`config.mk`:
```
export PLATFORM = ihp-sg13g2
export DESIGN_NAME = fifo_rx_apb_flat
export DESIGN_NICKNAME = d
export VERILOG_FILES = /design/src/rtl/fifo_rx_pkg.sv /design/src/rtl/fifo_rx_apb_if.sv /design/src/rtl/fifo_rx_apb_rx_deser.sv /design/src/rtl/fifo_rx_apb.sv /design/src/flat_wrapper.sv
export SDC_FILE = /design/constraint.sdc
export NUM_CORES = 1
export LEC_CHECK = 0
export ABC_AREA = 1
export BUFFER_PORTS_ARGS = -buffer_cell sg13g2_buf_2
export CORE_ASPECT_RATIO = 0.5
export CORE_MARGIN = 25
export CORE_UTILIZATION = 50
export CTS_BUF_LIST = sg13g2_buf_4 sg13g2_buf_8
export DETAILED_ROUTE_END_ITERATION = 10
export GPL_ROUTABILITY_DRIVEN = 0
export PLACE_DENSITY = 0.68
export SYNTH_ARGS = -nofsm -noshare
export SYNTH_HDL_FRONTEND = slang
export SYNTH_SLANG_ARGS = --single-unit
```
`constraint.sdc`:
```
create_clock -name clk -period 2.55 [get_ports clk]
set_clock_uncertainty 0.15 [all_clocks]
set_input_delay 0.1275 -clock clk [delete_from_list [all_inputs] [get_ports clk]]
set_output_delay 0.1275 -clock clk [all_outputs]
set_load 0.05 [all_outputs]
```
`src/rtl/fifo_rx_pkg.sv`:
```
// fifo_rx_pkg: register map, bit positions and CTRL layout shared by the receive FIFO slice
package fifo_rx_pkg;

    localparam int ADDR_DATA   = 'h0;
    localparam int ADDR_STATUS = 'h4;
    localparam int ADDR_CTRL   = 'h8;
    localparam int ADDR_CMD    = 'hC;

    localparam int CTRL_EN     = 0;
    localparam int CTRL_MSB    = 1;
    localparam int CTRL_THR_LO = 8;

    localparam int ST_EMPTY  = 0;
    localparam int ST_FULL   = 1;
    localparam int ST_OVF    = 2;
    localparam int ST_LVL_LO = 8;

    localparam int CMD_CLR_OVF = 0;
    localparam int CMD_FLUSH   = 1;

    typedef struct packed {
        logic [7:0] irq_thresh;
        logic       msb_first;
        logic       enable;
    } ctrl_t;

    function automatic ctrl_t ctrl_unpack(logic [31:0] w);
        ctrl_t c;
        c.irq_thresh = w[CTRL_THR_LO +: 8];
        c.msb_first  = w[CTRL_MSB];
        c.enable     = w[CTRL_EN];
        return c;
    endfunction

    function automatic logic [31:0] ctrl_pack(ctrl_t c);
        logic [31:0] w;
        w = '0;
        w[CTRL_THR_LO +: 8] = c.irq_thresh;
        w[CTRL_MSB]         = c.msb_first;
        w[CTRL_EN]          = c.enable;
        return w;
    endfunction

endpackage

```
`src/rtl/fifo_rx_apb_if.sv`:
```
// fifo_rx_apb_if: APB3 slave bus bundle for the receive FIFO
interface fifo_rx_apb_if #(parameter int PADDR_W = 4);

    logic               psel;
    logic               penable;
    logic               pwrite;
    logic [PADDR_W-1:0] paddr;
    logic [31:0]        pwdata;
    logic [31:0]        prdata;
    logic               pready;
    logic               pslverr;

    modport master (
        output psel, penable, pwrite, paddr, pwdata,
        input  prdata, pready, pslverr
    );

    modport slave (
        input  psel, penable, pwrite, paddr, pwdata,
        output prdata, pready, pslverr
    );

endinterface

```
`src/rtl/fifo_rx_apb_rx_deser.sv`:
```
// rx_deser: collects one bit per CDR strobe into a word and flags the word on its last bit
module rx_deser #(
    parameter int DATA_W = 8
) (
    input  logic              clk,
    input  logic              reset,
    input  logic              enable_i,
    input  logic              msb_first_i,
    input  logic              clr_i,
    input  logic              en_cdr_i,
    input  logic              data_i,
    output logic [DATA_W-1:0] word_o,
    output logic              word_valid_o
);

    localparam int CNT_W = DATA_W > 1 ? $clog2(DATA_W) : 1;

    logic [CNT_W-1:0]  cnt_q, cnt_d;
    logic [DATA_W-1:0] sr_q, sr_d, shifted;
    logic              take, last;

    // Shift in the new bit; the completed word is presented combinationally so it is pushed on the same edge
    always_comb begin
        shifted      = msb_first_i ? (sr_q << 1) | DATA_W'(data_i)
                                   : (sr_q >> 1) | (DATA_W'(data_i) << (DATA_W - 1));
        take         = enable_i & en_cdr_i & ~clr_i;
        last         = cnt_q == CNT_W'(DATA_W - 1);
        word_o       = shifted;
        word_valid_o = take & last;
        sr_d         = take ? shifted : sr_q;
        cnt_d        = (~enable_i | clr_i | (take & last)) ? '0 : cnt_q + CNT_W'(take);
    end

    // Bit counter and shift register; a cleared counter discards any partial word
    always_ff @(posedge clk or posedge reset) begin
        if (reset) begin
            cnt_q <= '0;
            sr_q  <= '0;
        end else begin
            cnt_q <= cnt_d;
            sr_q  <= sr_d;
        end
    end

endmodule

```
`src/rtl/fifo_rx_apb.sv`:
```
// fifo_rx_apb: CDR bit stream to word FIFO, read by the CPU through a zero-wait APB slave
module fifo_rx_apb
    import fifo_rx_pkg::*;
#(
    parameter int DATA_W  = 8,
    parameter int DEPTH   = 16,
    parameter int PADDR_W = 4
) (
    input  logic           clk,
    input  logic           reset,
    input  logic           en_cdr,
    input  logic           data_in,
    fifo_rx_apb_if.slave   apb,
    output logic           irq
);

    localparam int AW = $clog2(DEPTH);

    logic [DATA_W-1:0] mem [DEPTH];
    logic [AW:0]       wptr_q, wptr_d, rptr_q, rptr_d, level;
    ctrl_t             ctrl_q, ctrl_d;
    logic              ovf_q, ovf_d, irq_q, irq_d, pslverr_q, pslverr_d;
    logic [31:0]       prdata_q, prdata_d, status, rdata;
    logic [7:0]        lvl8;
    logic              empty, full, setup, access, ok, err;
    logic              is_data, is_status, is_ctrl, is_cmd;
    logic              pop, push, push_req, drop, flush, clr_ovf, ctrl_we, cmd_we, msb_chg;
    logic              word_valid;
    logic [DATA_W-1:0] word;
    logic              unused_pwdata;

    rx_deser #(.DATA_W(DATA_W)) u_deser (
        .clk          (clk),
        .reset        (reset),
        .enable_i     (ctrl_q.enable),
        .msb_first_i  (ctrl_q.msb_first),
        .clr_i        (flush | msb_chg),
        .en_cdr_i     (en_cdr),
        .data_i       (data_in),
        .word_o       (word),
        .word_valid_o (word_valid)
    );

    // Decode, error detection and FIFO next-state; errors are decided at setup and gate the access-phase action
    always_comb begin
        level     = wptr_q - rptr_q;
        lvl8      = 8'(level);
        empty     = level == '0;
        full      = level[AW];
        status    = '0;
        status[ST_EMPTY]       = empty;
        status[ST_FULL]        = full;
        status[ST_OVF]         = ovf_q;
        status[ST_LVL_LO +: 8] = lvl8;
        setup     = apb.psel & ~apb.penable;
        access    = apb.psel & apb.penable;
        is_data   = apb.paddr == PADDR_W'(ADDR_DATA);
        is_status = apb.paddr == PADDR_W'(ADDR_STATUS);
        is_ctrl   = apb.paddr == PADDR_W'(ADDR_CTRL);
        is_cmd    = apb.paddr == PADDR_W'(ADDR_CMD);
        err       = ~(is_data | is_status | is_ctrl | is_cmd)
                  | (apb.pwrite & (is_data | is_status))
                  | (~apb.pwrite & is_cmd)
                  | (~apb.pwrite & is_data & empty);
        rdata     = is_data   ? 32'(mem[rptr_q[AW-1:0]]) :
                    is_status ? status :
                    is_ctrl   ? ctrl_pack(ctrl_q) : '0;
        prdata_d  = (setup & ~apb.pwrite & ~err) ? rdata : '0;
        pslverr_d = setup & err;
        ok        = access & ~pslverr_q;
        pop       = ok & ~apb.pwrite & is_data;
        ctrl_we   = ok & apb.pwrite & is_ctrl;
        cmd_we    = ok & apb.pwrite & is_cmd;
        flush     = cmd_we & apb.pwdata[CMD_FLUSH];
        clr_ovf   = cmd_we & apb.pwdata[CMD_CLR_OVF];
        ctrl_d    = ctrl_we ? ctrl_unpack(apb.pwdata) : ctrl_q;
        msb_chg   = ctrl_we & (ctrl_d.msb_first != ctrl_q.msb_first);
        push_req  = word_valid & ~flush;
        push      = push_req & (~full | pop);
        drop      = push_req & full & ~pop;
        wptr_d    = flush ? '0 : wptr_q + (AW+1)'(push);
        rptr_d    = flush ? '0 : rptr_q + (AW+1)'(pop);
        ovf_d     = drop | (ovf_q & ~clr_ovf);
        irq_d     = ((ctrl_q.irq_thresh != 8'd0) && (lvl8 >= ctrl_q.irq_thresh)) || ovf_q;
    end

    // Control/status state, pointers and the registered APB response
    always_ff @(posedge clk or posedge reset) begin
        if (reset) begin
            wptr_q    <= '0;
            rptr_q    <= '0;
            ctrl_q    <= '0;
            ovf_q     <= 1'b0;
            irq_q     <= 1'b0;
            prdata_q  <= '0;
            pslverr_q <= 1'b0;
        end else begin
            wptr_q    <= wptr_d;
            rptr_q    <= rptr_d;
            ctrl_q    <= ctrl_d;
            ovf_q     <= ovf_d;
            irq_q     <= irq_d;
            prdata_q  <= prdata_d;
            pslverr_q <= pslverr_d;
        end
    end

    // Word storage; contents need no reset since the pointers define validity
    always_ff @(posedge clk) begin
        if (push) mem[wptr_q[AW-1:0]] <= word;
    end

    assign apb.prdata  = prdata_q;
    assign apb.pslverr = pslverr_q;
    assign apb.pready  = 1'b1;
    assign irq         = irq_q;
    assign unused_pwdata = ^apb.pwdata;

endmodule

```
`src/flat_wrapper.sv`:
```
// flat-port wrapper written by rule: the top's interface ports become plain ports
module fifo_rx_apb_flat import fifo_rx_pkg::*;
#(
    parameter int DATA_W  = 8,
    parameter int DEPTH   = 16,
    parameter int PADDR_W = 4
)
  (clk, reset, en_cdr, data_in, irq, apb_psel, apb_penable, apb_pwrite, apb_paddr, apb_pwdata, apb_prdata, apb_pready, apb_pslverr);
  fifo_rx_apb_if #(.PADDR_W(PADDR_W)) apb_i ();
  input  logic clk;
  input  logic reset;
  input  logic en_cdr;
  input  logic data_in;
  output logic irq;
  input wire logic [$bits(apb_i.psel)-1:0] apb_psel;
  input wire logic [$bits(apb_i.penable)-1:0] apb_penable;
  input wire logic [$bits(apb_i.pwrite)-1:0] apb_pwrite;
  input wire logic [$bits(apb_i.paddr)-1:0] apb_paddr;
  input wire logic [$bits(apb_i.pwdata)-1:0] apb_pwdata;
  output wire logic [$bits(apb_i.prdata)-1:0] apb_prdata;
  output wire logic [$bits(apb_i.pready)-1:0] apb_pready;
  output wire logic [$bits(apb_i.pslverr)-1:0] apb_pslverr;
  assign apb_i.psel = apb_psel;
  assign apb_i.penable = apb_penable;
  assign apb_i.pwrite = apb_pwrite;
  assign apb_i.paddr = apb_paddr;
  assign apb_i.pwdata = apb_pwdata;
  assign apb_prdata = apb_i.prdata;
  assign apb_pready = apb_i.pready;
  assign apb_pslverr = apb_i.pslverr;
  fifo_rx_apb #(.DATA_W(DATA_W), .DEPTH(DEPTH), .PADDR_W(PADDR_W)) u_core (.clk(clk), .reset(reset), .en_cdr(en_cdr), .data_in(data_in), .apb(apb_i), .irq(irq));
endmodule
```
`ihp-sg13g2_excerpts/config.mk`:
```
# Some lines of ihp-sg13g2/config.mk
# A value set with ?= is a default, which the design's own settings replace.
export DONT_USE_CELLS += \
sg13g2_lgcp_1 \
sg13g2_sighold \
sg13g2_slgcp_1 \
sg13g2_dfrbp_2
export IO_PLACER_V ?= Metal2
export IO_PLACER_H ?= Metal3
export CORE_MARGIN ?= 17.5
export PLACE_DENSITY ?= 0.65
export MIN_ROUTING_LAYER    ?= Metal2
export MAX_ROUTING_LAYER    ?= Metal5
```
`ihp-sg13g2_excerpts/tech.lef`:
```
# Some lines of ihp-sg13g2/lef/sg13g2_tech.lef
LAYER Metal2
  TYPE ROUTING ;
  DIRECTION VERTICAL ;
  PITCH 0.48 ;
  WIDTH 0.20 ;
END Metal2
LAYER Metal3
  TYPE ROUTING ;
  DIRECTION HORIZONTAL ;
  PITCH 0.42 ;
  WIDTH 0.20 ;
END Metal3
LAYER Metal4
  TYPE ROUTING ;
  DIRECTION VERTICAL ;
  PITCH 0.48 ;
  WIDTH 0.20 ;
END Metal4
LAYER Metal5
  TYPE ROUTING ;
  DIRECTION HORIZONTAL ;
  PITCH 0.42 ;
  WIDTH 0.20 ;
END Metal5
# Some lines of ihp-sg13g2/lef/sg13g2_stdcell.lef
SITE CoreSite
  CLASS CORE ;
  SIZE 0.48 BY 3.78 ;
END CoreSite
```
`ihp-sg13g2_excerpts/setRC.tcl`:
```
# Some lines of ihp-sg13g2/setRC.tcl
# Resistance in kohm and capacitance in pF, per um of wire. Final timing uses extracted values instead.
set_layer_rc -layer Metal2 -resistance 2.53519E-03 -capacitance 1.69121E-04
set_layer_rc -layer Metal3 -resistance 1.54329E-03 -capacitance 1.82832E-04
set_layer_rc -layer Metal4 -resistance 6.31424E-04 -capacitance 1.66454E-04
set_layer_rc -layer Metal5 -resistance 6.84051E-04 -capacitance 8.57431E-05
set_wire_rc -signal -resistance 2.07259E-03 -capacitance 1.73072E-04
set_wire_rc -clock -resistance 2.48603E-03 -capacitance 1.44812E-04
```
`ihp-sg13g2_excerpts/cells.lib`:
```
/* Parts of the Liberty data used for synthesis and timing (excerpt, values as in the source).
   Cells: for some kinds of gate, the type with the most instances after synthesis of run 1. It also
   covers part of the worst setup path after synthesis of run 1. Delay tables are given for some
   arcs of that path. Everything else is left out. */
/* ihp-sg13g2/lib/sg13g2_stdcell_typ_1p20V_25C.lib */
library (sg13g2_stdcell_typ_1p20V_25C) {
  delay_model : table_lookup;
  capacitive_load_unit (1,pf);
  leakage_power_unit : "1pW";
  time_unit : "1ns";
  voltage_unit : "1V";
  nom_temperature : 25;
  nom_voltage : 1.2;
  operating_conditions (sg13g2_stdcell_typ_1p20V_25C) {
    process : 1;
    temperature : 25;
    voltage : 1.2;
  }
  lu_table_template (TIMING_DELAY_7x7ds1) {
    variable_1 : input_net_transition;
    variable_2 : total_output_net_capacitance;
  }
  cell (sg13g2_buf_8) {
    area : 23.5872;
    pin (X) {
      direction : "output";
      function : "A";
      timing () {
        related_pin : "A";
        timing_sense : positive_unate;
        timing_type : combinational;
        cell_fall (TIMING_DELAY_7x7ds1) {
          index_1 ("0.0186, 0.0966, 0.174, 0.3294, 0.6408, 1.263, 2.5074");
          index_2 ("0.001, 0.1872, 0.312, 0.5184, 0.864, 1.44, 2.4");
          values ( \
            "0.0630408, 0.128584, 0.164302, 0.222447, 0.319423, 0.480942, 0.749679", \
            "0.100198, 0.166951, 0.202729, 0.260967, 0.357986, 0.519298, 0.787991", \
            "0.124937, 0.193854, 0.229647, 0.287936, 0.384826, 0.546217, 0.814808", \
            "0.160674, 0.234479, 0.270332, 0.328381, 0.425315, 0.58644, 0.855168", \
            "0.209615, 0.292884, 0.329405, 0.386781, 0.483137, 0.643491, 0.912004", \
            "0.270826, 0.368124, 0.405768, 0.465241, 0.5607, 0.720198, 0.98756", \
            "0.347584, 0.465706, 0.509064, 0.569767, 0.666411, 0.82741, 1.09411" \
          );
        }
      }
    }
    pin (A) {
      direction : "input";
      capacitance : 0.00856578;
    }
  }
  cell (sg13g2_dfrbpq_1) {
    area : 48.9888;
    cell_leakage_power : 510.516;
    pin (Q) {
      direction : "output";
      function : "IQ";
    }
    pin (CLK) {
      direction : "input";
      capacitance : 0.00276968;
    }
    pin (D) {
      direction : "input";
      capacitance : 0.00141962;
    }
    pin (RESET_B) {
      direction : "input";
      capacitance : 0.00508666;
    }
    ff (IQ,IQN) {
      clear : "RESET_B'";
      clocked_on : "CLK";
      next_state : "D";
    }
  }
  cell (sg13g2_inv_1) {
    area : 5.4432;
    cell_leakage_power : 63.0032;
    pin (Y) {
      direction : "output";
      function : "!(A)";
    }
    pin (A) {
      direction : "input";
      capacitance : 0.00286745;
    }
  }
  cell (sg13g2_nand2_1) {
    area : 7.2576;
    cell_leakage_power : 81.2456;
    pin (Y) {
      direction : "output";
      function : "!(A*B)";
    }
    pin (A) {
      direction : "input";
      capacitance : 0.00288593;
    }
    pin (B) {
      direction : "input";
      capacitance : 0.00297812;
    }
  }
  cell (sg13g2_nand2_2) {
    area : 10.8864;
    pin (Y) {
      direction : "output";
      function : "!(A*B)";
      timing () {
        related_pin : "A";
        timing_sense : negative_unate;
        timing_type : combinational;
        cell_fall (TIMING_DELAY_7x7ds1) {
          index_1 ("0.0186, 0.0966, 0.174, 0.3294, 0.6408, 1.263, 2.5074");
          index_2 ("0.001, 0.0468, 0.078, 0.1296, 0.216, 0.36, 0.6");
          values ( \
            "0.027759, 0.128487, 0.194985, 0.3049, 0.488909, 0.795165, 1.30555", \
            "0.0486642, 0.169885, 0.237191, 0.347275, 0.531201, 0.837848, 1.34838", \
            "0.0604594, 0.205843, 0.277278, 0.388975, 0.572965, 0.879277, 1.39052", \
            "0.0763355, 0.262417, 0.345925, 0.467489, 0.655471, 0.962134, 1.4726", \
            "0.099341, 0.346731, 0.452737, 0.598365, 0.809961, 1.12933, 1.64114", \
            "0.131764, 0.467953, 0.607116, 0.796369, 1.05556, 1.42464, 1.97195", \
            "0.178595, 0.631576, 0.82412, 1.07624, 1.41814, 1.88283, 2.53313" \
          );
        }
      }
    }
    pin (A) {
      direction : "input";
      capacitance : 0.00559162;
    }
    pin (B) {
      direction : "input";
      capacitance : 0.00571313;
    }
  }
  cell (sg13g2_nor2b_2) {
    area : 12.7008;
    pin (Y) {
      direction : "output";
      function : "!(A+!B_N)";
      timing () {
        related_pin : "A";
        timing_sense : negative_unate;
        timing_type : combinational;
        cell_rise (TIMING_DELAY_7x7ds1) {
          index_1 ("0.0186, 0.0966, 0.174, 0.3294, 0.6408, 1.263, 2.5074");
          index_2 ("0.001, 0.0468, 0.078, 0.1296, 0.216, 0.36, 0.6");
          values ( \
            "0.0307219, 0.166918, 0.257092, 0.405377, 0.653767, 1.06762, 1.75655", \
            "0.0513053, 0.202243, 0.292557, 0.441398, 0.690123, 1.10406, 1.79484", \
            "0.0617032, 0.235822, 0.327424, 0.476224, 0.724669, 1.13937, 1.82792", \
            "0.0761514, 0.293664, 0.394833, 0.548381, 0.797729, 1.21153, 1.90119", \
            "0.0947806, 0.380969, 0.505954, 0.681406, 0.944173, 1.36145, 2.05083", \
            "0.118572, 0.500238, 0.662401, 0.883606, 1.19224, 1.64553, 2.34493", \
            "0.148311, 0.654464, 0.874507, 1.16672, 1.56439, 2.11179, 2.89584" \
          );
        }
      }
    }
    pin (A) {
      direction : "input";
      capacitance : 0.00567165;
    }
    pin (B_N) {
      direction : "input";
      capacitance : 0.00268047;
    }
  }
  cell (sg13g2_o21ai_1) {
    area : 9.072;
    cell_leakage_power : 126.64;
    pin (Y) {
      direction : "output";
      function : "!((A1+A2)*B1)";
    }
    pin (A1) {
      direction : "input";
      capacitance : 0.00337155;
    }
    pin (A2) {
      direction : "input";
      capacitance : 0.0033406;
    }
    pin (B1) {
      direction : "input";
      capacitance : 0.00320963;
    }
  }
}
```
# Yosys cells after proc, flatten, opt, wreduce, memory -nomap -nowiden
# Memory sizes are Yosys's and may differ from the RTL's.
# Cells that the tools add are included.
[op_classes] n_addsub=4 n_lt_le_gt_ge=1 eq_ne=5 mux=11 bitwise_logic=50 n_reduce_logical=5
[ops] cell="$mux 32" count=3
[ops] cell="$and 1x1->1" count=26
[ops] cell="$mux 16" count=1
[ops] cell="$not 1->1" count=11
[ops] cell="$or 1x1->1" count=11
[ops] cell="$add 5x1->5" count=2
[ops] cell="$mux 5" count=2
[ops] cell="$eq 4x4->1 const B" count=2
[ops] cell="$ge 5x8->1" count=1
[ops] cell="$mux 8" count=1
[ops] cell="$or 7x8->8" count=1
[ops] cell="$or 8x1->8" count=1
[ops] cell="$reduce_bool 8->1" count=1
[ops] cell="$logic_not 5->1" count=1
[ops] cell="$sub 5x5->5" count=1
[ops] cell="$eq 4x3->1 const B" count=1
[ops] cell="$logic_not 4->1" count=1
[ops] cell="$add 3x1->3" count=1
[ops] cell="$eq 3x3->1 const B" count=1
[ops] cell="$mux 3" count=1
[ops] cell="$mux 1" count=2
[ops] cell="$mux 2" count=1
[ops] cell="$logic_and 1x1->1" count=1
[ops] cell="$logic_or 1x1->1" count=1
[ops] cell="$ne 1x1->1" count=1
[word_totals] ff_bits=66 ram_bits=128 input_bits=43 out_inout_bits=35 elab_cells=88 memories=1
[mem_list] name="u_core.mem" words=16 width=8 read_ports=1 rd_ports_with_merged_regs=0 write_ports=1 line="fifo_rx_apb.sv:19" source="logic [DATA_W-1:0] mem [DEPTH];"

# Logic depth before layout (Yosys ltp)
# Gate-level depths: netlist of run 1.
[logic_depth] word_depth=15 ltp_mapped=17 ltp_nobuf=15

# By module
# A second synthesis of run 1 with hierarchy kept.
[unflattened] cells_unflattened=1028 hier_area_um2=15848.6
[modules_own_cells] module="fifo_rx_apb" n_inst=1 cells_per_inst=958 area_per_inst_um2=14821.7 seq_area_each_um2=8181.1
[modules_own_cells] module="rx_deser" n_inst=1 cells_per_inst=70 area_per_inst_um2=1027.0 seq_area_each_um2=538.9

# Worst setup path before layout of run 1
# OpenSTA, ideal clock, no wires.
[synth_path] path_kind="reg2reg" startpoint="register u_core.pslverr_q, in the netlist u_core.apb.pslverr" endpoint="memory u_core.mem[13][6]" setup_time_ns=0.126 t_arrival_ns=1.552 t_required_ns=2.274 path_slack_ns=0.722 stages_incl_launch_ff=17 n_path_buf=3 synth_period_minus_slack_ns=1.828 cell_sequence="dfrbpq_1 > inv_2 > nor2b_2 > nand2_2 > nor3_2 > buf_8 > nor2_2 > nand3_1 > buf_4 > nor2b_2 > nand3_1 > nor3_2 > nand2_2 > nor2_2 > buf_8 > nand2_2 > o21ai_1"
[synth_via] elab_chain_cells=15 elab_cells_between_ends=21 classes_between="eq/ne (1); mux (3); bitwise (17)"
[synth_rtl] element="start, declared" line="fifo_rx_apb.sv:22" source="logic ovf_q, ovf_d, irq_q, irq_d, pslverr_q, pslverr_d;"
[synth_rtl] element="start signal, assigned" line="fifo_rx_apb.sv:104" source="pslverr_q <= pslverr_d;"
[synth_rtl] element="$not 1->1 (*)" line="fifo_rx_apb.sv:70" source="ok = access & ~pslverr_q;"
[synth_rtl] element="$and 1x1->1 (*)" line="fifo_rx_apb.sv:70"
[synth_rtl] element="$and 1x1->1" line="fifo_rx_apb.sv:72, fifo_rx_apb.sv:73"
[synth_rtl] element="$and 1x1->1" line="fifo_rx_apb.sv:72" source="ctrl_we = ok & apb.pwrite & is_ctrl;"
[synth_rtl] element="$mux 2" line="fifo_rx_apb.sv:76" source="ctrl_d = ctrl_we ? ctrl_unpack(apb.pwdata) : ctrl_q;"
[synth_rtl] element="$ne 1x1->1" line="fifo_rx_apb.sv:77" source="msb_chg = ctrl_we & (ctrl_d.msb_first != ctrl_q.msb_first);"
[synth_rtl] element="$and 1x1->1" line="fifo_rx_apb.sv:77"
[synth_rtl] element="$or 1x1->1" line="fifo_rx_apb.sv:37" source=".clr_i (flush | msb_chg),"
[synth_rtl] element="$not 1->1" line="fifo_rx_apb_rx_deser.sv:26" source="take = enable_i & en_cdr_i & ~clr_i;"
[synth_rtl] element="$and 1x1->1" line="fifo_rx_apb_rx_deser.sv:26"
[synth_rtl] element="$and 1x1->1" line="fifo_rx_apb_rx_deser.sv:29" source="word_valid_o = take & last;"
[synth_rtl] element="$and 1x1->1" line="fifo_rx_apb.sv:78" source="push_req = word_valid & ~flush;"
[synth_rtl] element="$and 1x1->1 (*)" line="fifo_rx_apb.sv:79" source="push = push_req & (~full | pop);"
[synth_rtl] element="$mux 1 (*)" line="fifo_rx_apb.sv:110" source="if (push) mem[wptr_q[AW-1:0]] <= word;"
[synth_rtl] element="$mux 1 (implied by the code) (*)" line="fifo_rx_apb.sv:110"
[synth_rtl] element="end, declared" line="fifo_rx_apb.sv:19"
# Every way passes the cells marked *; elsewhere a longest branch is shown, timed or not.

# Worst setup path in the final report of run 1
[layout_path] startpoint="input port apb_paddr[3]" endpoint="memory u_core.mem[14][5]"
[layout_via] elab_chain_cells=13 elab_cells_between_ends=20 classes_between="eq/ne (3); mux (3); bitwise (13); reduce/logical (1)"
[layout_rtl] element="start, declared" line="flat_wrapper.sv:18" source="input wire logic [$bits(apb_i.paddr)-1:0] apb_paddr;"
[layout_rtl] element="$eq 4x4->1" line="fifo_rx_apb.sv:59" source="is_ctrl = apb.paddr == PADDR_W'(ADDR_CTRL);"
[layout_rtl] element="$and 1x1->1" line="fifo_rx_apb.sv:72"
[layout_rtl] element="$mux 2" line="fifo_rx_apb.sv:76"
[layout_rtl] element="$ne 1x1->1" line="fifo_rx_apb.sv:77"
[layout_rtl] element="$and 1x1->1" line="fifo_rx_apb.sv:77"
[layout_rtl] element="$or 1x1->1" line="fifo_rx_apb.sv:37"
[layout_rtl] element="$not 1->1" line="fifo_rx_apb_rx_deser.sv:26"
[layout_rtl] element="$and 1x1->1" line="fifo_rx_apb_rx_deser.sv:26"
[layout_rtl] element="$and 1x1->1" line="fifo_rx_apb_rx_deser.sv:29"
[layout_rtl] element="$and 1x1->1" line="fifo_rx_apb.sv:78"
[layout_rtl] element="$and 1x1->1 (*)" line="fifo_rx_apb.sv:79"
[layout_rtl] element="$mux 1 (*)" line="fifo_rx_apb.sv:110"
[layout_rtl] element="$mux 1 (implied by the code) (*)" line="fifo_rx_apb.sv:110"
# Marks and branches as above.

# Use of the excerpt's cells after synthesis of run 1
[synth_cell_usage] cell_type="o21ai_1" count=212 area_um2=1923.3
[synth_cell_usage] cell_type="nand2_1" count=180 area_um2=1306.4
[synth_cell_usage] cell_type="dfrbpq_1" count=178 area_um2=8720.0
[synth_cell_usage] cell_type="inv_1" count=107 area_um2=582.4
[synth_cell_usage] cell_type="nand2_2" count=18 area_um2=196.0
[synth_cell_usage] cell_type="buf_8" count=5 area_um2=117.9
[synth_cell_usage] cell_type="nor2b_2" count=2 area_um2=25.4
[synth_cell_usage] cell_type="other types (27)" count=332 area_um2=3129.6
[synth_cell_usage] cell_type="all cells" count=1034 area_um2=16000.9

# Slew, load and delay along the worst setup path after synthesis of run 1
# OpenSTA, ideal clock, no wires.
[synth_path_start] path_kind="reg2reg" launch_clock_arrival_ns=0.0000
[synth_arcs] cell_type="dfrbpq_1" arc="CLK -> Q" edges="rise -> rise" input_slew_ns=0.0000 output_load_pF=0.0558 arc_delay_ns=0.3025 out_arrival_ns=0.3025
[synth_arcs] cell_type="inv_2" arc="A -> Y" edges="rise -> fall" input_slew_ns=0.2329 output_load_pF=0.0026 arc_delay_ns=0.0515 out_arrival_ns=0.3541
[synth_arcs] cell_type="nor2b_2" arc="B_N -> Y" edges="fall -> fall" input_slew_ns=0.0400 output_load_pF=0.0084 arc_delay_ns=0.0898 out_arrival_ns=0.4438
[synth_arcs] cell_type="nand2_2" arc="A -> Y" edges="fall -> rise" input_slew_ns=0.0313 output_load_pF=0.0145 arc_delay_ns=0.0441 out_arrival_ns=0.4880
[synth_arcs] cell_type="nor3_2" arc="C -> Y" edges="rise -> fall" input_slew_ns=0.0412 output_load_pF=0.0084 arc_delay_ns=0.0379 out_arrival_ns=0.5259
[synth_arcs] cell_type="buf_8" arc="A -> X" edges="fall -> fall" input_slew_ns=0.0343 output_load_pF=0.0327 arc_delay_ns=0.0817 out_arrival_ns=0.6076
[synth_arcs] cell_type="nor2_2" arc="B -> Y" edges="fall -> rise" input_slew_ns=0.0282 output_load_pF=0.0029 arc_delay_ns=0.0396 out_arrival_ns=0.6472
[synth_arcs] cell_type="nand3_1" arc="A -> Y" edges="rise -> fall" input_slew_ns=0.0321 output_load_pF=0.0036 arc_delay_ns=0.0640 out_arrival_ns=0.7112
[synth_arcs] cell_type="buf_4" arc="A -> X" edges="fall -> fall" input_slew_ns=0.0568 output_load_pF=0.0190 arc_delay_ns=0.0933 out_arrival_ns=0.8045
[synth_arcs] cell_type="nor2b_2" arc="A -> Y" edges="fall -> rise" input_slew_ns=0.0307 output_load_pF=0.0089 arc_delay_ns=0.0578 out_arrival_ns=0.8623
[synth_arcs] cell_type="nand3_1" arc="A -> Y" edges="rise -> fall" input_slew_ns=0.0563 output_load_pF=0.0087 arc_delay_ns=0.1049 out_arrival_ns=0.9672
[synth_arcs] cell_type="nor3_2" arc="C -> Y" edges="fall -> rise" input_slew_ns=0.0996 output_load_pF=0.0263 arc_delay_ns=0.1881 out_arrival_ns=1.1552
[synth_arcs] cell_type="nand2_2" arc="A -> Y" edges="rise -> fall" input_slew_ns=0.2032 output_load_pF=0.0055 arc_delay_ns=0.0783 out_arrival_ns=1.2336
[synth_arcs] cell_type="nor2_2" arc="B -> Y" edges="fall -> rise" input_slew_ns=0.0584 output_load_pF=0.0271 arc_delay_ns=0.1277 out_arrival_ns=1.3612
[synth_arcs] cell_type="buf_8" arc="A -> X" edges="rise -> rise" input_slew_ns=0.1312 output_load_pF=0.0396 arc_delay_ns=0.1202 out_arrival_ns=1.4814
[synth_arcs] cell_type="nand2_2" arc="A -> Y" edges="rise -> fall" input_slew_ns=0.0378 output_load_pF=0.0031 arc_delay_ns=0.0378 out_arrival_ns=1.5192
[synth_arcs] cell_type="o21ai_1" arc="B1 -> Y" edges="fall -> rise" input_slew_ns=0.0344 output_load_pF=0.0014 arc_delay_ns=0.0325 out_arrival_ns=1.5518
[synth_path_end] t_arrival_ns=1.5518 t_required_ns=2.2736 path_slack_ns=0.7218

==> results of run 1 <==
metal layers:
layer | global-route usage (%) | wire, µm | vias up | part of all wire, %
Metal5 | 0 | 0 | - | 0
Metal2 | 17.2 | 15100 | 3368 | 50
Metal3 | 12.8 | 14200 | 105 | 48
Metal4 | 0.0405 | 550 | 0 | 1.8
Metal1 | - | - | 3937 | -
registers in the layout, summed over array words and instances, names as in the netlist:
register and count:
u_core.mem 128, u_core.apb.prdata 16, u_core.ctrl_q 10, u_core.u_deser.sr_q 8, u_core.rptr_q 5, u_core.wptr_q 5
u_core.u_deser.cnt_q 3, u_core.apb.pslverr 1, u_core.irq 1, u_core.ovf_q 1
area by class of cell:
type                       count  area, µm²
timing repair buffer         165       1440
clock inverter                14       76.2
tie                          145       1050
multi-input combinational    656       5760
sequential                   178       8720
clock buffer                  49       1160
fill                        1704      12600
inverter                     114        659
through the flow:
stage	hold slack (ns)	cells	utilization (%)	setup slack (ns)
finish	0.0220	1321	59.9	0.342
detailed placement	0.131	1239	55.0	0.408
CTS	0.000243	1321	59.9	0.400
floorplan	0.0752	1177	-	0.722
global route	0.00253	1321	59.9	0.141
global placement	0.128	1239	55.0	0.457
worst max-delay path: stages:
cell and delay [ns]:
dlygate4sd3_1 0.36, buf_2 0.10, nand3_1 0.10, nor2_2 0.08, nand3_1 0.05, nand3_1 0.24, nor4_2 0.21, nand2_2 0.16
nor3_2 0.26, nand2_2 0.22, buf_1 0.19, o21ai_1 0.11
power groups by stage:
stage               clock network [mW]  logic [mW]  registers, mW
finish                            2.27        1.22           4.75
detailed placement                   0        1.19           4.78
global placement                     0        1.16           4.77
floorplan                            0       0.924           4.70
CTS                               2.28        1.22           4.75
global route                      2.41        1.40           4.79
layout by cell type (no fill, tap or decap), drive strengths merged:
cell type / Yosys / layout
a21o: 2 / 2
a21oi: 98 / 98
a221oi: 1 / 1
a22oi: 7 / 7
and2: 5 / 5
buf: 84 / 195
dfrbpq: 178 / 178
dlygate4sd3: 0 / 19
inv: 114 / 128
nand2: 198 / 198
nand2b: 9 / 9
nand3: 43 / 43
nand3b: 3 / 3
nand4: 2 / 2
nor2: 38 / 38
nor2b: 4 / 4
nor3: 25 / 25
nor4: 2 / 2
o21ai: 212 / 212
tiehi: 1 / 129
tielo: 1 / 16
xnor2: 4 / 4
xor2: 3 / 3
final timing paths:
check	startpoint	to	cells after the start
min	apb_pwrite	u_core.ctrl_q[0]	4
max	apb_paddr[3]	u_core.mem[14][5]	12
max reg2reg	u_core.ctrl_q[1]	u_core.mem[14][5]	9
min in group asynchronous	reset	u_core.apb.prdata[0]	3
min reg2reg	u_core.mem[14][4]	u_core.mem[14][4]	2
max in group asynchronous	reset	u_core.wptr_q[2]	6
cell families (layout without fill, tap and decap cells):
group	Yosys count	after routing	synth area share, %
AND/OR/NAND/NOR	329	329	17.0
AO/OA/AOI/OAI	320	320	18.3
buffers and inverters	198	342	9.45
flip-flops	178	178	54.5
XOR/XNOR	7	7	0.635
other	2	145	0.0907
==> results.yml, run 1 <==
power_and_ir_drop:
  p_comb_share_pct: 14.8
  clockPowerShare_pct: 27.5
  internal_power_mw: 6.36
  p_switching_mw: 1.88
  p_sw_share_pct: 22.8
  p_leak_nw: 880
  peakVddDrop_v: 0.0105
  pwr_density_cell_mw_per_mm2: 437
  power_frac_seq_pct: 57.6
  p_total_mw: 8.24
setup_path:
  worstSetupPathType: "in -> reg"
  cp_max_fo: 8
  end_kind: "register"
  critPathRequiredTime_ns: 2.57
  cp.arrival_ns: 2.22
  start_kind: "primary input"
  reg2reg_slack_ns: 0.37
floorplan:
  die_area_mm2: 0.0535
  num_rows: 33
  taps: 0
  core_area_mm2: 0.0315
  start_util_pct: 50.8
  ios: 78
  die_y_um: 176
  dieWidth_um: 303
clocking:
  cts_root_buf: "buf_8"
  postCtsSetupBuffers: 0
  cts_buffers: 49
  clkSlewWorstSetupHoldPaths_ns: 0.03
  clock-sinks: 178
  clock_path_buffers: 3
  htreeDepth: 5
  cts_resized: 0
  clk_latency_ns: 0.30
  cts_tree: "done"
  cts_hold_buf: 19
timing:
  max_freq_mhz: 453
  period_needed_ns: 2.21
  max_slew.worst_pin.slew_ns: 0.488
  fanout_violations: 1
  slew_violations: 0
  finalCritPeriodShare_pct: 86.6
  slew-limit-headroom_pct: 80.5
  rsz0062_at_grt: "no"
  setup-tns-final_ns: 0
  setup_viol: 0
  hold_viol_final: 0
global_route:
  grtUsageTotal_pct: 7.40
  grt_pass1_wl_um: 48000
  grt_max_degree: 17
  grt_pass1_vias: 7601
  grt-ovfl-total: 0
  antenna_found_initial: 0
detailed_routing:
  detail-route-antenna-nets: 0
  drt_pass1_iterations: 4
  routed_wl_um: 29900
  drc: 0
  vias: 7410
  routed_via_density: 5.61
  wl_per_cell_um: 22.6
  drt_iter0_markers: 329
place:
  hpwl_um: 22900
  portBuffers: 38
  dpl-instance-area_mm2: 0.0173
logic_synthesis:
  yosysMostFrequentCell: "o21ai_1"
  synth_largest_area_cell: "dfrbpq_1"
  yosys_warnings: 1
  ys_types: 34
  ys_ff_latch: 178
  yosysTopAreaCellShare_pct: 54.5
  synth_area_mm2: 0.0160
  seq_area_frac_synth_pct: 54.5
  synth_area_leaders: "dfrbpq_1 (54%), o21ai_1 (12%), nand2_1 (8.2%)"
  synth_cells: 1034
  synthTopCellsByCount: "o21ai_1 (212), nand2_1 (180), dfrbpq_1 (178)"
  synth_ff_type: "dfrbpq_1"
  syn_area_per_cell_um2: 15.5
layout:
  fin_nets: 1352
  syn_to_final_growth_pct: 17.9
  drive_above_1_share_pct: 9.69
  design_area_mm2: 0.0189
  antenna_cells: 0
flow_run:
  maxCapViolations: 0
hold_path:
  min_path_type: "in -> reg"
run_status:
  failed_checks: "fanout limit"
  status: "finished with violations"
Power figures use the tool's default switching activity.
==> run 2: changes to the inputs <==
Settings changed: CORE_ASPECT_RATIO 0.5 to 1.4, MAX_ROUTING_LAYER from default to Metal4.
==> run 2 against run 1 <==
- the run still ends with fanout limit unresolved
- register-to-register slack got worse by 0.11 ns
- global-route usage increased by 3.4 points
- worst setup slack got worse by 0.12 ns
- power decreased by 0.20%
- clock power about the same
- critical endpoint is now u_core.mem[9][5]
- largest cell class unchanged
==> results.yml, run 2 (same netlist as run 1, synthesis figures left out) <==
layout:
  largest_reg_flops: 128
  final_common_cell: "o21ai_1"
  antenna_cells: 0
  fill_cells: 1693
  syn_to_final_growth_pct: 17.8
  fin_nets: 1350
  design_area_mm2: 0.0188
  final_cell_mix: "o21ai_1 (212), nand2_1 (180), dfrbpq_1 (178), tiehi (129), inv_1 (121)"
  drive_above_1_share_pct: 10.1
floorplan:
  ios: 78
  core_area_mm2: 0.0313
  start_util_pct: 51.1
  taps: 0
  num_rows: 55
  dieWidth_um: 201
  die_area_mm2: 0.0526
  die_y_um: 262
timing:
  rsz0062_at_grt: "no"
  setup-tns-final_ns: 0
  fanout_violations: 1
  finalCritPeriodShare_pct: 91.5
  setup_viol: 0
  fin_ws_ns: 0.218
  max_slew.worst_pin.slew_ns: 0.453
  period_needed_ns: 2.33
  hold_viol_final: 0
  max_freq_mhz: 429
  slew-limit-headroom_pct: 81.9
  slew_violations: 0
setup_path:
  critPathSlowestCell: "dlygate4sd3_1"
  worstSetupPathType: "in -> reg"
  slowest_delay_ns: 0.35
  critPathRequiredTime_ns: 2.57
  cp.arrival_ns: 2.35
  start_kind: "primary input"
  path_common_cell: "nand3_1"
  end_kind: "register"
  path_cells: "dlygate4sd3_1 > buf_2 > inv_2 > nand3_1 > nor2_2 > nand3_1 > nand3_1 > nor2b_2 > nand3_1 > nor3_2 > nand3_1 > buf_2 > o21ai_1"
  cp_max_fo: 8
global_route:
  grt_pass1_vias: 7314
  grt_max_degree: 17
  antenna_found_initial: 0
  grt-ovfl-total: 0
  grtUsageTotal_pct: 10.8
  grt_pass1_wl_um: 48100
detailed_routing:
  routed_wl_um: 30500
  drt_iter0_markers: 397
  vias: 7440
  drc: 0
  wl_per_cell_um: 23.1
  drt_pass1_iterations: 4
  detail-route-antenna-nets: 0
  routed_via_density: 5.64
run_status:
  status: "finished with violations"
  failed_checks: "fanout limit"
clocking:
  cts_tree: "done"
  cts_root_buf: "buf_8"
  postCtsSetupBuffers: 0
  htreeDepth: 5
  clk_latency_ns: 0.30
  cts_buffers: 49
  clock_path_buffers: 3
  clock-sinks: 178
  clkSlewWorstSetupHoldPaths_ns: 0.03
place:
  dp_slack_ns: 0.240
  hpwl_um: 23400
  portBuffers: 38
  dpl-instance-area_mm2: 0.0173
power_and_ir_drop:
  p_switching_mw: 1.87
  p_leak_nw: 871
  peakVddDrop_v: 0.0177
  p_comb_share_pct: 14.9
  pwr_density_cell_mw_per_mm2: 436
  p_sw_share_pct: 22.7
  clockPowerShare_pct: 27.4
  power_frac_seq_pct: 57.7
  internal_power_mw: 6.36
hold_path:
  min_path_type: "in -> async"
flow_run:
  maxCapViolations: 0
-- run 2: worst max-delay path, delay by kind of cell --
family,cells,cell delay [ns]
AND/OR/NAND/NOR,8,1.46
buffers and inverters,4,0.67
AO/OA/AOI/OAI,1,0.09
-- run 2: per-layer routing --
metal   global-route usage [%]  up-vias  wire length (µm)
Metal3                    11.4      178             12300
Metal4                   0.132        0              1280
Metal5                       -        -                 0
Metal2                    20.8     3323             16900
Metal1                       -     3939                 -
-- run 2: path summary, 6_finish.rpt --
kind	endpoint	slack (ns)	start	cells after the start
max	u_core.mem[9][5]	0.22	apb_paddr[2]	13
min	u_core.ctrl_q[3]	0.03	reset	2
max reg2reg	u_core.mem[9][5]	0.26	u_core.apb.pslverr	12
min reg2reg	u_core.mem[12][5]	0.14	u_core.mem[12][5]	2
max in group asynchronous	u_core.u_deser.sr_q[7]	1.64	reset	4
min in group clk	u_core.apb.prdata[15]	0.04	apb_pwrite	4
-- run 2: what timing repair did --
item	4_1_cts	5_1_grt
setup endpoints to repair	0	0
hold buffers	18	0
resized for setup	0	0
endpoints found under the hold margin	21	0
-- run 2: stage by stage --
| stage | std cells | hold slack (ns) | util (%) | power (mW) |
|---|---|---|---|---|
| 2_1_floorplan | 1177 | 0.0752 | - | 5.62 |
| 3_3_place_gp | 1238 | 0.127 | 55.3 | 5.96 |
| 3_5_place_dp | 1238 | 0.129 | 55.3 | 5.99 |
| 4_1_cts | 1319 | 0.00677 | 60.1 | 8.26 |
| 5_1_grt | 1319 | 0.00830 | 60.1 | 8.60 |
| 6_report | 1319 | 0.0303 | 60.1 | 8.22 |
-- run 2: final cells by class --
class	instances	area [µm²]	share of cell area (%)
clock inverter	14	76.2	0.404
inverter	114	659	3.50
tie	145	1050	5.58
timing repair buffer	163	1430	7.57
multi-input combinational	656	5760	30.5
clock buffer	49	1160	6.13
sequential	178	8720	46.3
-- run 2: power groups by stage --
stage	sequential, mW	clock, mW	combinational, mW
final	4.75	2.25	1.22
after floorplan	4.70	0	0.924
after global placement	4.77	0	1.18
after detailed placement	4.78	0	1.21
after CTS	4.75	2.28	1.23
after global routing	4.79	2.41	1.40
==> run 3: changes to the inputs <==
Settings changed: CTS_BUF_LIST sg13g2_buf_4 sg13g2_buf_8 to sg13g2_buf_4, HOLD_SLACK_MARGIN from default to 0.1, SETUP_SLACK_MARGIN from default to 0.3.
==> run 3 against run 2 <==
- the run still ends with fanout limit unresolved
- core utilization up 0.21 points
- hold slack gained 0.11 ns
- count of clock-buffer cells in the layout unchanged
- non-clock buffer count is 32 higher
- final cell count up 2.4%
- critical path depth shrank 2
- worst setup slack improved by 0.24 ns
- power fell by 9.7%
==> results.yml, run 3 (same netlist as run 1, synthesis figures left out) <==
layout:
  antenna_cells: 0
  final_common_cell: "o21ai_1"
  drive_above_1_share_pct: 10.3
  largest_reg_flops: 128
  fin_nets: 1382
  final_cell_mix: "o21ai_1 (212), nand2_1 (180), dfrbpq_1 (178), tiehi (129), inv_1 (121)"
  syn_to_final_growth_pct: 18.2
setup_path:
  crit_buf_inv: 4
  start_kind: "register"
  critPathSlowestCell: "dlygate4sd3_1"
  end_kind: "register"
  cp_max_fo: 7
  path_delay_family: "buffers and inverters"
  cp.arrival_ns: 2.21
  slowest_delay_ns: 0.38
  path_cells: "buf_1 > buf_1 > buf_1 > a21oi_1 > o21ai_1 > nand3_1 > nand3_1 > o21ai_1 > a22oi_1 > dlygate4sd3_1 > a21oi_1"
  worstSetupPathType: "reg -> reg"
  critPathRequiredTime_ns: 2.67
  path_common_cell: "buf_1"
power_and_ir_drop:
  peakVddDrop_v: 0.0137
  clockPowerShare_pct: 19.1
  p_switching_mw: 1.75
  p_comb_share_pct: 17.2
  p_leak_nw: 862
  internal_power_mw: 5.68
  power_frac_seq_pct: 63.7
  pwr_density_cell_mw_per_mm2: 393
  p_sw_share_pct: 23.5
global_route:
  grtUsageTotal_pct: 11.0
  grt-ovfl-total: 0
  grt_pass1_wl_um: 48900
  grt_pass1_vias: 7428
  antenna_found_initial: 0
  grt_max_degree: 17
timing:
  whs_ns: 0.140
  rsz0062_at_grt: "no"
  setup-tns-final_ns: 0
  max_slew.worst_pin.slew_ns: 0.470
  slew_violations: 0
  fanout_violations: 1
  max_freq_mhz: 477
  slew-limit-headroom_pct: 81.3
  period_needed_ns: 2.10
  hold_viol_final: 0
  setup_viol: 0
  finalCritPeriodShare_pct: 82.2
floorplan:
  die_area_mm2: 0.0526
  num_rows: 55
  start_util_pct: 51.1
  core_area_mm2: 0.0313
  die_y_um: 262
  dieWidth_um: 201
  taps: 0
  ios: 78
run_status:
  failed_checks: "fanout limit"
  status: "finished with violations"
detailed_routing:
  drc: 0
  drt_pass1_iterations: 4
  dr_wl_metal3_um: 12600
  detail_route.wirelength.metal2_um: 17000
  routed_via_density: 5.67
  wl_per_cell_um: 23.0
  routed_wl_um: 31100
  vias: 7666
  dr_wl_metal4_um: 1500
  drt_iter0_markers: 403
  detail-route-antenna-nets: 0
clocking:
  cts_buffers: 49
  cts_tree: "done"
  cts_root_buf: "buf_4"
  htreeDepth: 5
  clkSlewWorstSetupHoldPaths_ns: 0.05
  clock-sinks: 178
  clock_path_buffers: 3
  cts_resized: 0
  clk_latency_ns: 0.39
hold_path:
  min_path_type: "in -> reg"
place:
  hpwl_um: 23400
  portBuffers: 38
flow_run:
  maxCapViolations: 0
==> run 3: cell count changes in the layout (fill, tap and decap cells not counted) <==
cell | previous run | this run
buf_8 | 49 | 4
buf_1 | 101 | 105
buf_4 | 0 | 51
dlygate4sd3_1 | 18 | 40
==> run 3: final cells by class <==
class / count / area, µm²
Clock buffer: 49 / 711
Clock inverter: 14 / 76.2
Fill cell: 1683 / 12400
Inverter: 114 / 659
Multi-Input combinational cell: 656 / 5760
Sequential cell: 178 / 8720
Tie cell: 145 / 1050
Timing Repair Buffer: 195 / 1940
==> run 3: per-stage QoR <==
step           power (mW)  util (%)  setup slack (ns)  cells  cell area, µm²
6_report             7.43      60.4             0.455   1351           18900
5_1_grt              7.80      60.4             0.340   1351           18900
4_1_cts              7.43      59.9             0.309   1343           18800
3_5_place_dp         5.99      55.3             0.240   1238           17300
3_3_place_gp         5.96      55.3             0.251   1238           17300
2_1_floorplan        5.62         -             0.722   1177           17000
==> run 3: power groups by stage <==
stage	sequential, mW	clock, mW	combinational, mW
2_1_floorplan	4.70	0	0.924
3_3_place_gp	4.77	0	1.18
3_5_place_dp	4.78	0	1.21
4_1_cts	4.73	1.43	1.26
5_1_grt	4.77	1.57	1.45
6_report	4.73	1.42	1.27
==> run 3: metal layers <==
layer | share of wire [%] | up-vias | GRT usage [%]
Metal1 | - | 4002 | -
Metal2 | 55 | 3468 | 21.1
Metal3 | 41 | 196 | 11.6
Metal4 | 4.8 | 0 | 0.232
Metal5 | 0 | - | -
==> run 3: what timing repair did <==
| action | in CTS | in global routing |
|---|---|---|
| setup endpoints to repair | 4 | 80 |
| endpoints found under the hold margin | 57 | 0 |
| pin swaps | 1 | 2 |
| hold buffers | 40 | 0 |
| setup buffers | 2 | 8 |
==> run 3: final timing paths <==
| check | start | endpoint | slack, ns | depth (start not counted) |
|---|---|---|---|---|
| max in group asynchronous | reset | u_core.u_deser.sr_q[7] | 1.35 | 5 |
| max reg2reg | u_core.rptr_q[2] | u_core.apb.prdata[0] | 0.45 | 11 |
| min | apb_pwdata[9] | u_core.ctrl_q[3] | 0.14 | 4 |
| min in group asynchronous | reset | u_core.ctrl_q[3] | 0.32 | 3 |
| min reg2reg | u_core.mem[12][5] | u_core.mem[12][5] | 0.14 | 2 |
| max | u_core.rptr_q[2] | u_core.apb.prdata[0] | 0.45 | 11 |
==> run 3: tightest hold or removal path, delay by kind of cell <==
kind | cells | cell delay, ns
AO/OA/AOI/OAI | 1 | 0.04
buffers and inverters | 2 | 0.44
AND/OR/NAND/NOR | 1 | 0.04
